==> src/rtl/mode_select_ctrl.sv <==
// Two-row mode menu: debounced buttons move a cursor and lock SCORE/TIME, plus a highlight-box pixel overlay.
// Optional build macro CURSOR_BLINK_EN blinks the highlight box while in MENU.
module mode_select_ctrl #(
    parameter int unsigned DEB_CYCLES = 250000,
    parameter int unsigned CHAR_H     = 40,
    parameter int unsigned BLINK_DIV  = 12500000,
    parameter logic [11:0] TEXT_RGB   = 12'hFFF,
    parameter logic [11:0] HL_RGB     = 12'h00F,
    parameter logic [11:0] LOCK_RGB   = 12'h0F0
) (
    input  logic        clk,
    input  logic        rst_n,
    input  logic        btn_up,
    input  logic        btn_down,
    input  logic        btn_sel,
    input  logic [9:0]  start_x,
    input  logic [9:0]  start_y,
    input  logic [9:0]  x,
    input  logic [9:0]  y,
    input  logic        video_on,
    input  logic        text_on,
    input  logic        game_over,
    output logic        mode,
    output logic        mode_valid,
    output logic [11:0] rgb
);
    // state  | meaning
    // MENU   | cursor follows up/down, select locks the cursor row as mode
    // LOCKED | mode held and valid, buttons ignored until game_over
    typedef enum logic {MENU = 1'b0, LOCKED = 1'b1} state_t;

    localparam int unsigned DCW = $clog2(DEB_CYCLES + 1);
    localparam logic [DCW-1:0] DEB_TC = DCW'(DEB_CYCLES - 1);

    logic [2:0]     btn_raw, meta, sync, acc, armed, rise;
    logic [DCW-1:0] cnt [3];
    logic           up_ev, dn_ev, sel_ev;

    assign btn_raw = {btn_sel, btn_down, btn_up};

    // A button is armed only after a stable low, so one held through reset stays silent.
    always_ff @(posedge clk or negedge rst_n) begin
        if (!rst_n) begin
            meta  <= '0;
            sync  <= '0;
            acc   <= '0;
            armed <= '0;
            for (int i = 0; i < 3; i++) cnt[i] <= '0;
        end else begin
            meta <= btn_raw;
            sync <= meta;
            for (int i = 0; i < 3; i++) begin
                if (!armed[i]) begin
                    if (sync[i]) cnt[i] <= '0;
                    else if (cnt[i] == DEB_TC) begin
                        armed[i] <= 1'b1;
                        cnt[i]   <= '0;
                    end else cnt[i] <= cnt[i] + 1'b1;
                end else if (sync[i] == acc[i]) cnt[i] <= '0;
                else if (cnt[i] == DEB_TC) begin
                    acc[i] <= sync[i];
                    cnt[i] <= '0;
                end else cnt[i] <= cnt[i] + 1'b1;
            end
        end
    end

    always_comb begin
        rise = '0;
        for (int i = 0; i < 3; i++)
            rise[i] = armed[i] & sync[i] & ~acc[i] & (cnt[i] == DEB_TC);
    end

    assign up_ev  = rise[0];
    assign dn_ev  = rise[1];
    assign sel_ev = rise[2];

    state_t state, state_nx;
    logic   cursor, cursor_nx, mode_r, mode_nx, move;

    always_ff @(posedge clk or negedge rst_n) begin
        if (!rst_n) begin
            state  <= MENU;
            cursor <= 1'b0;
            mode_r <= 1'b0;
        end else begin
            state  <= state_nx;
            cursor <= cursor_nx;
            mode_r <= mode_nx;
        end
    end

    always_comb begin
        state_nx  = state;
        cursor_nx = cursor;
        mode_nx   = mode_r;
        move      = 1'b0;
        case (state)
            MENU: begin
                if (sel_ev) begin
                    state_nx = LOCKED;
                    mode_nx  = cursor;
                end else if (up_ev ^ dn_ev) begin
                    cursor_nx = dn_ev;
                    move      = 1'b1;
                end
            end
            LOCKED: if (game_over) state_nx = MENU;
            default: state_nx = MENU;
        endcase
    end

    assign mode       = mode_r;
    assign mode_valid = (state == LOCKED);

    logic box_vis;
`ifdef CURSOR_BLINK_EN
    localparam int unsigned BCW = $clog2(BLINK_DIV + 1);
    localparam logic [BCW-1:0] BLINK_TC = BCW'(BLINK_DIV - 1);
    logic [BCW-1:0] blink_cnt;
    logic           blink_vis;

    always_ff @(posedge clk or negedge rst_n) begin
        if (!rst_n) begin
            blink_cnt <= '0;
            blink_vis <= 1'b1;
        end else if (state == LOCKED || move) begin
            blink_cnt <= '0;
            blink_vis <= 1'b1;
        end else if (blink_cnt == BLINK_TC) begin
            blink_cnt <= '0;
            blink_vis <= ~blink_vis;
        end else begin
            blink_cnt <= blink_cnt + 1'b1;
        end
    end

    assign box_vis = blink_vis | (state == LOCKED);
`else
    assign box_vis = 1'b1;
`endif

    // Bounds are 11 bits wide; a top bound past 1023 disables the box instead of wrapping.
    logic [10:0] x_lo, x_hi, row_y, y_lo, y_hi, px, py;
    logic        in_box;
    logic [11:0] rgb_nx;

    always_comb begin
        px     = {1'b0, x};
        py     = {1'b0, y};
        x_lo   = {1'b0, start_x} + 11'd36;
        x_hi   = {1'b0, start_x} + 11'd207;
        row_y  = {1'b0, start_y} + (cursor ? 11'd180 : 11'd100);
        y_lo   = row_y - 11'd4;
        y_hi   = row_y + 11'(CHAR_H) + 11'd3;
        in_box = !x_hi[10] && !y_hi[10] && (px >= x_lo) && (px <= x_hi)
                 && (py >= y_lo) && (py <= y_hi);
        rgb_nx = 12'h000;
        if (!video_on)            rgb_nx = 12'h000;
        else if (text_on)         rgb_nx = TEXT_RGB;
        else if (in_box && box_vis) rgb_nx = (state == LOCKED) ? LOCK_RGB : HL_RGB;
    end

    always_ff @(posedge clk or negedge rst_n) begin
        if (!rst_n) rgb <= 12'h000;
        else        rgb <= rgb_nx;
    end

endmodule

==> config.mk <==
export PLATFORM = asap7
export DESIGN_NAME = mode_select_ctrl
export DESIGN_NICKNAME = d
export VERILOG_FILES = /design/src/rtl/mode_select_ctrl.sv
export SDC_FILE = /design/constraint.sdc
export NUM_CORES = 1
export LEC_CHECK = 0
export BUFFER_PORTS_ARGS = -buffer_cell BUFx3_ASAP7_75t_R
export CAP_MARGIN = 20
export CORE_ASPECT_RATIO = 2
export CORE_MARGIN = 1.5
export CORE_UTILIZATION = 45
export CORNER = TC
export CTS_CLUSTER_SIZE = 24
export DETAILED_ROUTE_END_ITERATION = 12
export GPL_TIMING_DRIVEN = 0
export PLACE_DENSITY = 0.66
export RECOVER_POWER = 50
export SYNTH_ARGS = -nofsm -noshare
export SYNTH_HDL_FRONTEND = slang
export SYNTH_SLANG_ARGS = --single-unit
==> constraint.sdc <==
# times in ps, capacitances in fF
create_clock -name clk -period 690 [get_ports clk]
set_input_delay 103.5 -clock clk [delete_from_list [all_inputs] [get_ports clk]]
set_output_delay 103.5 -clock clk [all_outputs]
set_load 1 [all_outputs]
==> results of run 1 <==
==> through the flow <==
| stage | std cells | utilization | hold slack [ps] | total power (uW) | worst slack, ps |
|---|---|---|---|---|---|
| after floorplan | 623 | - | 46.63 | 129.0 | 114.0 |
| after global placement | 809 | 0.5266 | 46.95 | 144.7 | 47.57 |
| after detailed placement | 809 | 0.5266 | 46.91 | 145.5 | 46.55 |
| after CTS | 824 | 0.5378 | 36.57 | 233.8 | 82.87 |
| after global routing | 824 | 0.5374 | 34.60 | 241.0 | 54.79 |
| final | 824 | 0.5374 | 39.68 | 232.0 | 85.40 |
==> logic make-up (layout without fill, tap and decap cells) <==
| kind of cell | Yosys count | after routing | share of synthesized area |
|---|---|---|---|
| AOI/OAI and AO/OA | 125 | 125 | 0.2047 |
| xor gates and xnor gates | 43 | 43 | 0.09213 |
| adders and majority gates | 6 | 6 | 0.01344 |
| buffers and inverters | 91 | 158 | 0.06272 |
| DFF | 72 | 72 | 0.3646 |
| other | 1 | 72 | 0.0005843 |
| and+or+nand+nor | 214 | 214 | 0.2618 |
==> registers in the layout, indices dropped and copies added, names as in the netlist <==
name	cells
acc	3
armed	3
cnt	54
cursor	1
meta	3
mode	1
mode_valid	1
rgb	3
sync	3
==> worst register-to-register path, stage delays in order (launching register included) <==
cell         delay, ps
DFFASRHQNx1         99
FAx1                67
OR2x2               39
FAx1                75
INVx1               46
AND3x1              40
NAND2x1             18
FAx1                62
NOR2x1              23
OR4x1               39
AO221x1             32
AOI221x1            19
AO32x1              28
==> cell type report <==
| class | instances | share of cell area |
|---|---|---|
| plain buffers | 24 | 0.02000 |
| flip-flops and latches | 72 | 0.3095 |
| repair buffers | 52 | 0.05075 |
| multi-input cells | 388 | 0.4855 |
| well taps | 134 | 0.04430 |
| tie cells | 72 | 0.03571 |
| clock buffers | 14 | 0.02017 |
| inverters | 67 | 0.03323 |
| clock inverters | 1 | 0.0008266 |
==> routing by layer <==
layer / global-route usage / wire (um) / vias to the layer above
M1: - / - / 2125
M2: 0.1225 / 470 / 2982
M3: 0.1571 / 804 / 219
M4: 0.01349 / 71 / 39
M5: 0.02240 / 48 / 0
M6: 0 / 0 / 0
M7: 0 / 0 / -
==> cell usage after synthesis (6+ instances only) <==
cell type	instances
XNOR2x2	23
DFFASRHQNx1	72
OR3x1	30
NOR2x1	11
AO221x1	6
BUFx2	23
AND4x1	18
OR2x2	14
AOI21x1	10
OA21x2	17
NAND2x1	34
AOI211x1	6
INVx1	67
AO21x1	17
AND3x1	51
OAI21x1	25
AND2x2	31
OA211x2	17
OR4x1	16
XOR2x2	20
==> how the worst max path moves through the flow <==
stage	endpoint	slack, ps	cells past startpoint	start
after global placement	rgb[7]$_DFF_PN0_	48	14	start_y[3]
after detailed placement	rgb[3]$_DFF_PN0_	47	14	start_y[3]
after floorplan	rgb[3]$_DFF_PN0_	114	13	start_y[3]
after CTS	rgb[3]$_DFF_PN0_	83	12	cursor$_DFFE_PN0P_
after global routing	rgb[3]$_DFF_PN0_	55	12	cursor$_DFFE_PN0P_
final	rgb[3]$_DFF_PN0_	85	12	cursor$_DFFE_PN0P_
==> power by group <==
| part | internal (uW) | switching [uW] | total [uW] |
|---|---|---|---|
| Sequential | 73.9 | 2.14 | 76.1 |
| Clock | 48.3 | 40.6 | 88.9 |
| Combinational | 33.4 | 33.5 | 67.0 |
| Total | 156 | 76.3 | 232 |
==> reports/results.txt, run 1 <==
hold-critical path depth: 1
CTS Hold Bufs: 0
fin. max-slew vios: 65
layout cell share with drive strength beyond 1: 0.3275
area of the multi-input gates: 42.82 um^2
Layout area overhead: 17.82%
Routed Wire Length: 1.395 mm
fill count: 907
CTS tree: built
vias per inst: 6.511
critical path cell sequence: FAx1, OR2x2, FAx1, INVx1, AND3x1, NAND2x1, FAx1, NOR2x1, OR4x1, AO221x1, AOI221x1, AO32x1
routability cong.: 0.5208
Clk Latency, worst-skew pair: 63 ps
Cell Area, Placed: 86.42 um^2
Sink Count: 72
Critical Path RT: 735 ps
RSZ-0062 raised after global routing: no
DP HPWL: 1.128 mm
synth warn: 1
global-route wire length before repair: 2.325 mm
H-Tree Level Count: 3
final setup fails: 0
total grt overflow: 0
min-delay src: btn_sel
crit-path leading delay family: adder cells
final hold viol count: 0
Routed Antenna Nets: 0
reg-to-reg endpoint: rgb[3]$_DFF_PN0_
crit-path max cell delay: 99 ps
fmax: 1.654 GHz
Max Root-Sink Buffers: 2
diode count: 0
slew margin rel.: -0.05816
share of the synthesized area in the top cell type: 0.3646
Initial Utilization: 0.4561
Syn Area/Cell: 0.1356 um^2
drt drc: 0
pwr dens: 2631 nW/um^2
total global-route track usage: 0.06605
reg2reg start: cursor$_DFFE_PN0P_
Ports: 62
worst slew pin tran: 338.6 ps
Synth Instances: 552
Async SR Flop Fraction: 1.000
flops & latches, synth: 72
Seq. cell area: 27.29 um^2
via count: 5365
drt pass-1 iters: 4
Yosys top cell by area: DFFASRHQNx1
Seq/Total Area, Yosys: 0.3646
Critical Path Sink Type: register
WL/cell: 1.693 um
starting DRC count in detailed routing: 107
CTS buffer count: 9
CP Launch Type: register
CP max FO: 8
root buffer cell: BUFx4
LEAKAGE: 0.06100 uW
status: complete, but fails checks
ranking of synthesized cells by area: DFFASRHQNx1 (36%), AND3x1 (6.0%), XNOR2x2 (4.9%), XOR2x2 (4.3%), NAND2x1 (4.0%)
ys flop type: DFFASRHQNx1
largest net degree at the start of global routing: 73
Reg2Reg Depth: 12
post-CTS sizing: 0
die height: 21.24 um
Reg clk slew, reported paths: 22 ps
Design Area, Final: 88.19 um^2
failing checks: slew limit
final layout net count: 737
commonest cells after routing, fill and taps aside: DFFASRHQNx1 (72), TIEHIx1 (72), INVx1 (67)
row count: 67
Final TNS setup: 0 ps
Max-Cap Viols: 0
slowest stage cell, crit path: DFFASRHQNx1
vias in the first global route: 5229
Fin Clk Skew: 4.427 ps
fin crit period: 604.6 ps
worst vdd ir: 1020 uV
total core area: 164.1 um^2
die area: 257.4 um^2
Final Cycle Share: 0.8762
chip width: 12.12 um
WHS Endpoint: meta[2]$_DFF_PN0_
synthesized area: 74.85 um^2
arrival time worst endpoint: 650 ps
Netlist cell types: 37
class of the most critical setup path: reg -> reg
Worst Path Buf+Inv: 1
Hold Crit Class: in -> reg
crit-path most repeated cell: FAx1
FF-to-FF setup slack: 85 ps
number of setup buffers added after CTS: 0
Port Buffer Count: 52
Power figures use the tool's default switching activity.
==> run 2: changes to the inputs <==
- CORE_MARGIN: 1.5 -> 0.5
- CORE_UTILIZATION: 45 -> 30
- MAX_ROUTING_LAYER: unset -> M5
- PLACE_DENSITY: 0.66 -> unset
==> run 2 against run 1 <==
Compared with the run above: worst setup slack worse by 10 ps; clock skew down 1.1 ps; critical path depth unchanged; worst hold slack better by 7.3 ps; the run still ends with slew limit unresolved; die area up 10%; sequential cell count unchanged; combinational power up 0.6%; final area up 1.7%; largest power group unchanged; count of clock-buffer cells in the layout up 1; maximum frequency down 1.7%; non-clock buffer count unchanged; sequential share of layout area down 0.51 points.
==> reports/results.txt, run 2 (synthesis results as in run 1) <==
Reg2Reg Depth: 12 (unchanged)
Reg clk slew, reported paths: 15 ps (was 22 ps)
pwr dens: 2834 nW/um^2 (was 2631 nW/um^2)
drt drc: 0 (unchanged)
Max-Cap Viols: 0 (unchanged)
dpl cells: 839 (was 809)
Critical Path Sink Type: register (unchanged)
Largest register FFs: 54 (unchanged)
root buffer cell: BUFx8 (was BUFx4)
CTS Hold Bufs: 0 (unchanged)
status: complete, but fails checks (unchanged)
total grt overflow: 0 (unchanged)
diode count: 0 (unchanged)
fmax: 1.626 GHz (was 1.654 GHz)
arrival time worst endpoint: 650 ps (about the same)
total global-route track usage: 0.08374 (was 0.06605)
CTS tree: built (unchanged)
Worst Path Buf+Inv: 1 (unchanged)
fin cells: 855 (was 824)
failing checks: slew limit (unchanged)
worst vdd ir: 1090 uV (was 1020 uV)
CP max FO: 8 (unchanged)
Initial Utilization: 0.3039 (was 0.4561)
H-Tree Level Count: 3 (unchanged)
Layout area overhead: 19.81% (was 17.82%)
RSZ-0062 raised after global routing: no (unchanged)
crit-path most repeated cell: FAx1 (unchanged)
slowest stage cell, crit path: DFFASRHQNx1 (unchanged)
fin. max-slew vios: 73 (was 65)
Port Buffer Count: 52 (unchanged)
CP Launch Type: register (unchanged)
via count: 5301 (was 5365)
commonest cells after routing, fill and taps aside: DFFASRHQNx1 (72), TIEHIx1 (72), INVx1 (67) (unchanged)
total core area: 246.3 um^2 (was 164.1 um^2)
WL/cell: 1.706 um (was 1.693 um)
crit-path max cell delay: 98 ps (was 99 ps)
Routed Wire Length: 1.459 mm (was 1.395 mm)
sequential share of power: 0.302 (was 0.328)
Sw Ratio: 0.3158 (was 0.3290)
starting DRC count in detailed routing: 76 (was 107)
LEAKAGE: 0.06193 uW (was 0.06100 uW)
cell internal pwr: 173.9 uW (was 155.6 uW)
DP HPWL: 1.171 mm (was 1.128 mm)
fin crit period: 615.0 ps (was 604.6 ps)
vias in the first global route: 5007 (was 5229)
Sink Count: 72 (unchanged)
Stages on worst setup path: 12 (unchanged)
global-route wire length before repair: 2.340 mm (was 2.325 mm)
chip width: 12.17 um (was 12.12 um)
critical path cell sequence: FAx1, OR2x2, FAx1, INVx1, AND3x1, NAND2x1, FAx1, NOR2x1, OR4x1, AO221x1, AOI221x1, AO32x1 (unchanged)
Fin Clk Skew: 3.320 ps (was 4.427 ps)
Psw: 80.27 uW (was 76.33 uW)
crit-path leading delay family: adder cells (unchanged)
Routed Antenna Nets: 0 (unchanged)
Hold Crit Class: reg -> reg (was in -> reg)
layout cell share with drive strength beyond 1: 0.3285 (was 0.3275)
FF-to-FF setup slack: 75 ps (was 85 ps)
worst slew pin tran: 343.0 ps (was 338.6 ps)
Ports: 62 (unchanged)
final setup fails: 0 (unchanged)
slew margin rel.: -0.07195 (was -0.05816)
drt pass-1 iters: 4 (unchanged)
die area: 284.0 um^2 (was 257.4 um^2)
die height: 23.34 um (was 21.24 um)
number of setup buffers added after CTS: 0 (unchanged)
Critical Path RT: 725 ps (was 735 ps)
hold-critical path depth: 1 (unchanged)
Final Cycle Share: 0.8913 (was 0.8762)
largest net degree at the start of global routing: 73 (unchanged)
clock network power share: 0.433 (was 0.383)
Final TNS setup: 0 ps (unchanged)
vias per inst: 6.200 (was 6.511)
row count: 82 (was 67)
Clk Latency, worst-skew pair: 54 ps (was 63 ps)
CTS buffer count: 9 (unchanged)
post-CTS sizing: 0 (unchanged)
Biggest register: cnt (unchanged)
final hold viol count: 0 (unchanged)
final layout net count: 737 (unchanged)
class of the most critical setup path: reg -> reg (unchanged)
routability cong.: 0.5567 (was 0.5208)
Logic pwr share: 0.265 (was 0.289)
Max Root-Sink Buffers: 2 (unchanged)
==> run 2: cell types whose count changed in the layout (fill, tap and decap cells not counted), sizes merged <==
cell / before / now
BUF: 90 / 91
==> run 2: area by class of cell <==
| type | instances | area [um^2] |
|---|---|---|
| timing repair buffer | 52 | 4.476 |
| fill | 1214 | 156.6 |
| tap | 164 | 4.782 |
| inverter | 67 | 2.931 |
| sequential | 72 | 27.29 |
| buffer | 24 | 1.764 |
| clock buffer | 15 | 2.377 |
| tie | 72 | 3.149 |
| multi-input combinational | 388 | 42.82 |
| clock inverter | 1 | 0.08748 |
==> run 2: per-stage QoR <==
| stage | util | worst slack (ps) | cell area, um^2 | total power [uW] | hold WS, ps |
|---|---|---|---|---|---|
| floorplan | - | 114.0 | 77.96 | 129.0 | 46.63 |
| global placement | 0.3544 | 47.20 | 87.29 | 146.1 | 47.50 |
| detailed placement | 0.3544 | 40.68 | 87.29 | 146.2 | 47.80 |
| CTS | 0.3644 | 71.48 | 89.75 | 257.4 | 47.49 |
| global route | 0.3641 | 44.96 | 89.68 | 264.7 | 46.65 |
| finish | 0.3641 | 75.01 | 89.68 | 254.2 | 46.99 |
==> run 2: power groups by stage <==
stage / logic, uW / registers, uW / clock network [uW]
finish: 67.4 / 76.7 / 110
global route: 70.9 / 76.7 / 117
CTS: 68.0 / 76.7 / 113
detailed placement: 67.8 / 78.4 / 0
global placement: 67.7 / 78.4 / 0
floorplan: 51.0 / 78.1 / 0
==> run 2: worst paths after layout <==
kind,startpoint,endpoint
worst max-delay path,cursor$_DFFE_PN0P_,rgb[3]$_DFF_PN0_
worst min-delay path,meta[0]$_DFF_PN0_,sync[0]$_DFF_PN0_
worst max register to register,cursor$_DFFE_PN0P_,rgb[3]$_DFF_PN0_
worst min register to register,meta[0]$_DFF_PN0_,sync[0]$_DFF_PN0_
max in group asynchronous,rst_n,cnt[44]$_DFF_PN0_
min in group asynchronous,rst_n,cnt[8]$_DFF_PN0_
==> run 2: per-layer routing <==
layer,track usage,share of wire,vias up,wire length (um)
M2,0.1156,0.33,2972,475
M7,-,0,-,0
M4,0.01206,0.042,39,62
M6,-,0,0,0
M3,0.1556,0.59,165,865
M5,0.02520,0.038,0,55
M1,-,-,2125,-
==> run 3: changes to the inputs <==
- ABC_AREA: unset -> 1
- CORE_UTILIZATION: 30 -> 60
- PLACE_DENSITY: unset -> 0.82
==> run 3 against run 2 <==
Compared with the run above: count of clock-buffer cells in the layout decreased by 5; critical endpoint unchanged; first-iteration DRC count rose by 2.6%; sequential cell count did not move; highest routed layer unchanged; sequential power decreased by 0.7%; the run now ends clean; via count rose by 8.2%.
==> reports/results.txt, run 3 <==
status: finished clean (was complete, but fails checks)
fmax: 1.819 GHz (was 1.626 GHz)
fill count: 733 (was 1214)
LEAKAGE: 0.06314 uW (was 0.06193 uW)
crit-path most repeated cell: INVx1 (was FAx1)
WL/cell: 1.358 um (was 1.706 um)
die height: 17.52 um (was 23.34 um)
Reg clk slew, reported paths: 24 ps (was 15 ps)
Critical Path Sink Type: register (unchanged)
Synth Instances: 668 (was 552)
CTS Hold Bufs: 0 (unchanged)
Largest register FFs: 54 (unchanged)
total core area: 135.2 um^2 (was 246.3 um^2)
Initial Utilization: 0.6056 (was 0.3039)
Psw: 108.9 uW (was 80.27 uW)
clock network power share: 0.328 (was 0.433)
drt drc: 0 (unchanged)
fin. max-slew vios: 0 (was 73)
H-Tree Level Count: 3 (unchanged)
Layout area overhead: 17.08% (was 19.81%)
slew margin rel.: 0.02234 (was -0.07195)
Routed Antenna Nets: 0 (unchanged)
setup ws final: 140.2 ps (was 75.01 ps)
routability cong.: 0.5741 (was 0.5567)
commonest cells after routing, fill and taps aside: INVx1 (122), NAND2x1 (90), DFFASRHQNx1 (72), TIEHIx1 (72), NOR2x1 (56) (was DFFASRHQNx1 (72), TIEHIx1 (72), INVx1 (67))
FF-to-FF setup slack: 150 ps (was 75 ps)
most frequent cell after synthesis: INVx1 (was DFFASRHQNx1)
Async SR Flop Fraction: 1.000 (unchanged)
Setup WS pre-CTS: 70.22 ps (was 40.68 ps)
final layout net count: 861 (was 737)
final setup fails: 0 (unchanged)
share of the synthesized area in the top cell type: 0.3334 (was 0.3646)
CTS buffer count: 9 (unchanged)
Sink Count: 72 (unchanged)
Max-Cap Viols: 0 (unchanged)
worst slew pin tran: 312.9 ps (was 343.0 ps)
DP HPWL: 1.035 mm (was 1.171 mm)
total power: 259.0 uW (was 254.2 uW)
reg-to-reg endpoint: rgb[3]$_DFF_PN0_ (unchanged)
WL M4: 89 um (was 62 um)
diode count: 0 (unchanged)
total global-route track usage: 0.1312 (was 0.08374)
Netlist cell types: 36 (was 37)
critical path cell sequence: BUFx3, AND2x2, INVx1, FAx1, NOR2x1, INVx1, FAx1, INVx1, OAI21x1, NOR2x1, NAND2x1, FAx1, INVx1, AO221x1, AOI21x1, NAND3x1, OAI21x1 (was FAx1, OR2x2, FAx1, INVx1, AND3x1, NAND2x1, FAx1, NOR2x1, OR4x1, AO221x1, AOI221x1, AO32x1)
final hold viol count: 0 (unchanged)
Stages on worst setup path: 17 (was 12)
chip width: 9.259 um (was 12.17 um)
M3 WL: 688 um (was 865 um)
Final Cycle Share: 0.7969 (was 0.8913)
root buffer cell: BUFx4 (was BUFx8)
number of setup buffers added after CTS: 0 (unchanged)
reg2reg start: cursor$_DFFE_PN0P_ (unchanged)
Seq. cell area: 27.29 um^2 (unchanged)
total grt overflow: 0 (unchanged)
flops & latches, synth: 72 (unchanged)
fin crit period: 549.8 ps (was 615.0 ps)
synthesized area: 81.87 um^2 (was 74.85 um^2)
WHS Endpoint: meta[2]$_DFF_PN0_ (was sync[0]$_DFF_PN0_)
post-layout util: 0.7090 (was 0.3641)
Reg2Reg Depth: 14 (was 12)
Max Root-Sink Buffers: 2 (unchanged)
min-delay src: btn_sel (was meta[0]$_DFF_PN0_)
pwr dens: 2702 nW/um^2 (was 2834 nW/um^2)
Routed Wire Length: 1.272 mm (was 1.459 mm)
commonest non-fill, non-tap cell in the layout: INVx1
CP max FO: 5 (was 8)
area of the multi-input gates: 47.76 um^2 (was 42.82 um^2)
starting DRC count in detailed routing: 78 (was 76)
WL M2: 466 um (was 475 um)
arrival time worst endpoint: 595 ps (was 650 ps)
crit-path leading delay family: adder cells (unchanged)
drt pass-1 iters: 4 (unchanged)
Final TNS setup: 0 ps (unchanged)
layout cell share with drive strength beyond 1: 0.2086 (was 0.3285)
sequential share of power: 0.294 (was 0.302)
hold-critical path depth: 1 (unchanged)
CP Launch Type: primary input (was register)
post-CTS sizing: 0 (unchanged)
Yosys top cell by area: DFFASRHQNx1 (unchanged)
Biggest register: cnt (unchanged)
worst vdd ir: 1105 uV (was 1090 uV)
row count: 61 (was 82)
Critical Path RT: 735 ps (was 725 ps)
Clk Latency, worst-skew pair: 65 ps (was 54 ps)
cell internal pwr: 150.0 uW (was 173.9 uW)
Seq/Total Area, Yosys: 0.3334 (was 0.3646)
synth warn: 1 (unchanged)
slowest stage cell, crit path: FAx1 (was DFFASRHQNx1)
die area: 162.2 um^2 (was 284.0 um^2)
Port Buffer Count: 60 (was 52)
largest net degree at the start of global routing: 73 (unchanged)
via count: 5734 (was 5301)
Logic pwr share: 0.378 (was 0.265)
vias per inst: 6.120 (was 6.200)
Syn Area/Cell: 0.1226 um^2 (was 0.1356 um^2)
class of the most critical setup path: in -> reg (was reg -> reg)
Sw Ratio: 0.4207 (was 0.3158)
ranking of synthesized cells by area: DFFASRHQNx1 (33%), NAND2x1 (9.6%), INVx1 (6.5%), NOR2x1 (6.0%), OAI21x1 (6.0%) (was DFFASRHQNx1 (36%), AND3x1 (6.0%), XNOR2x2 (4.9%), XOR2x2 (4.3%), NAND2x1 (4.0%))
dpl cells: 921 (was 839)
vias in the first global route: 5376 (was 5007)
Fin Clk Skew: 5.397 ps (was 3.320 ps)
Hold Crit Class: in -> reg (was reg -> reg)
Ports: 62 (unchanged)
CTS tree: built (unchanged)
Worst Path Buf+Inv: 5 (was 1)
ys flop type: DFFASRHQNx1 (unchanged)
global-route wire length before repair: 2.219 mm (was 2.340 mm)
most common library cells after synthesis: INVx1 (122), NAND2x1 (90), DFFASRHQNx1 (72) (was DFFASRHQNx1 (72), INVx1 (67), AND3x1 (51))
fin cells: 937 (was 855)
crit-path max cell delay: 64 ps (was 98 ps)
RSZ-0062 raised after global routing: no (unchanged)
[run 3: how the worst max path moves through the flow]
stage / from / end
floorplan: start_y[3] / rgb[3]$_DFF_PN0_
global placement: start_y[2] / rgb[3]$_DFF_PN0_
detailed placement: start_y[2] / rgb[3]$_DFF_PN0_
CTS: start_y[2] / rgb[3]$_DFF_PN0_
global route: start_y[2] / rgb[3]$_DFF_PN0_
finish: start_y[2] / rgb[3]$_DFF_PN0_
[run 3: layout make-up]
type                    count  share of cell area
inverters                 127             0.05872
clock inverters             6             0.01065
repair buffers             60             0.05400
plain buffers              15             0.01186
well taps                 122             0.03712
clock buffers              10             0.01171
tie cells                  72             0.03286
flip-flops and latches     72              0.2848
multi-input cells         453              0.4983
[run 3: through the flow]
| stage | hold WS [ps] | instance area, um^2 |
|---|---|---|
| 5_1_grt | 33.88 | 95.85 |
| 3_5_place_dp | 47.06 | 93.78 |
| 4_1_cts | 35.64 | 95.92 |
| 3_3_place_gp | 46.87 | 93.78 |
| 2_1_floorplan | 46.63 | 84.97 |
| 6_report | 37.84 | 95.85 |
[run 3: logic make-up after synthesis]
| group | share of synthesized area |
|---|---|
| AO/OA/AOI/OAI | 0.1557 |
| XOR/XNOR | 0.04898 |
| adder cells (fa/ha/maj) | 0.01069 |
| buffers and inverters | 0.08264 |
| flip-flops | 0.3334 |
| other | 0.0005343 |
| AND/OR/NAND/NOR | 0.3681 |
[run 3: power groups by stage]
| stage | Sequential (uW) | Clock, uW | Combinational [uW] |
|---|---|---|---|
| 3_5_place_dp | 78.6 | 0 | 98.1 |
| 2_1_floorplan | 78.4 | 0 | 78.8 |
| 6_report | 76.2 | 84.9 | 97.8 |
| 5_1_grt | 76.4 | 89.5 | 103 |
| 3_3_place_gp | 78.6 | 0 | 96.8 |
| 4_1_cts | 76.3 | 85.4 | 98.3 |
[run 3: worst register-to-register path, delay by kind of cell (launching register included)]
kind                     cells  stage delay, ps
AO/OA/AOI/OAI                4              97
adder cells (fa/ha/maj)      3             149
flip-flops                   1              85
AND/OR/NAND/NOR              4             100
buffers and inverters        3              92
[run 3: layer usage]
layer	vias to the layer above	global-route usage	part of all wire
M2	3112	0.2296	0.37
M4	43	0.02025	0.070
M5	0	0.02144	0.021
M7	-	-	0
M3	230	0.2186	0.54
M1	2349	-	-
M6	0	-	0
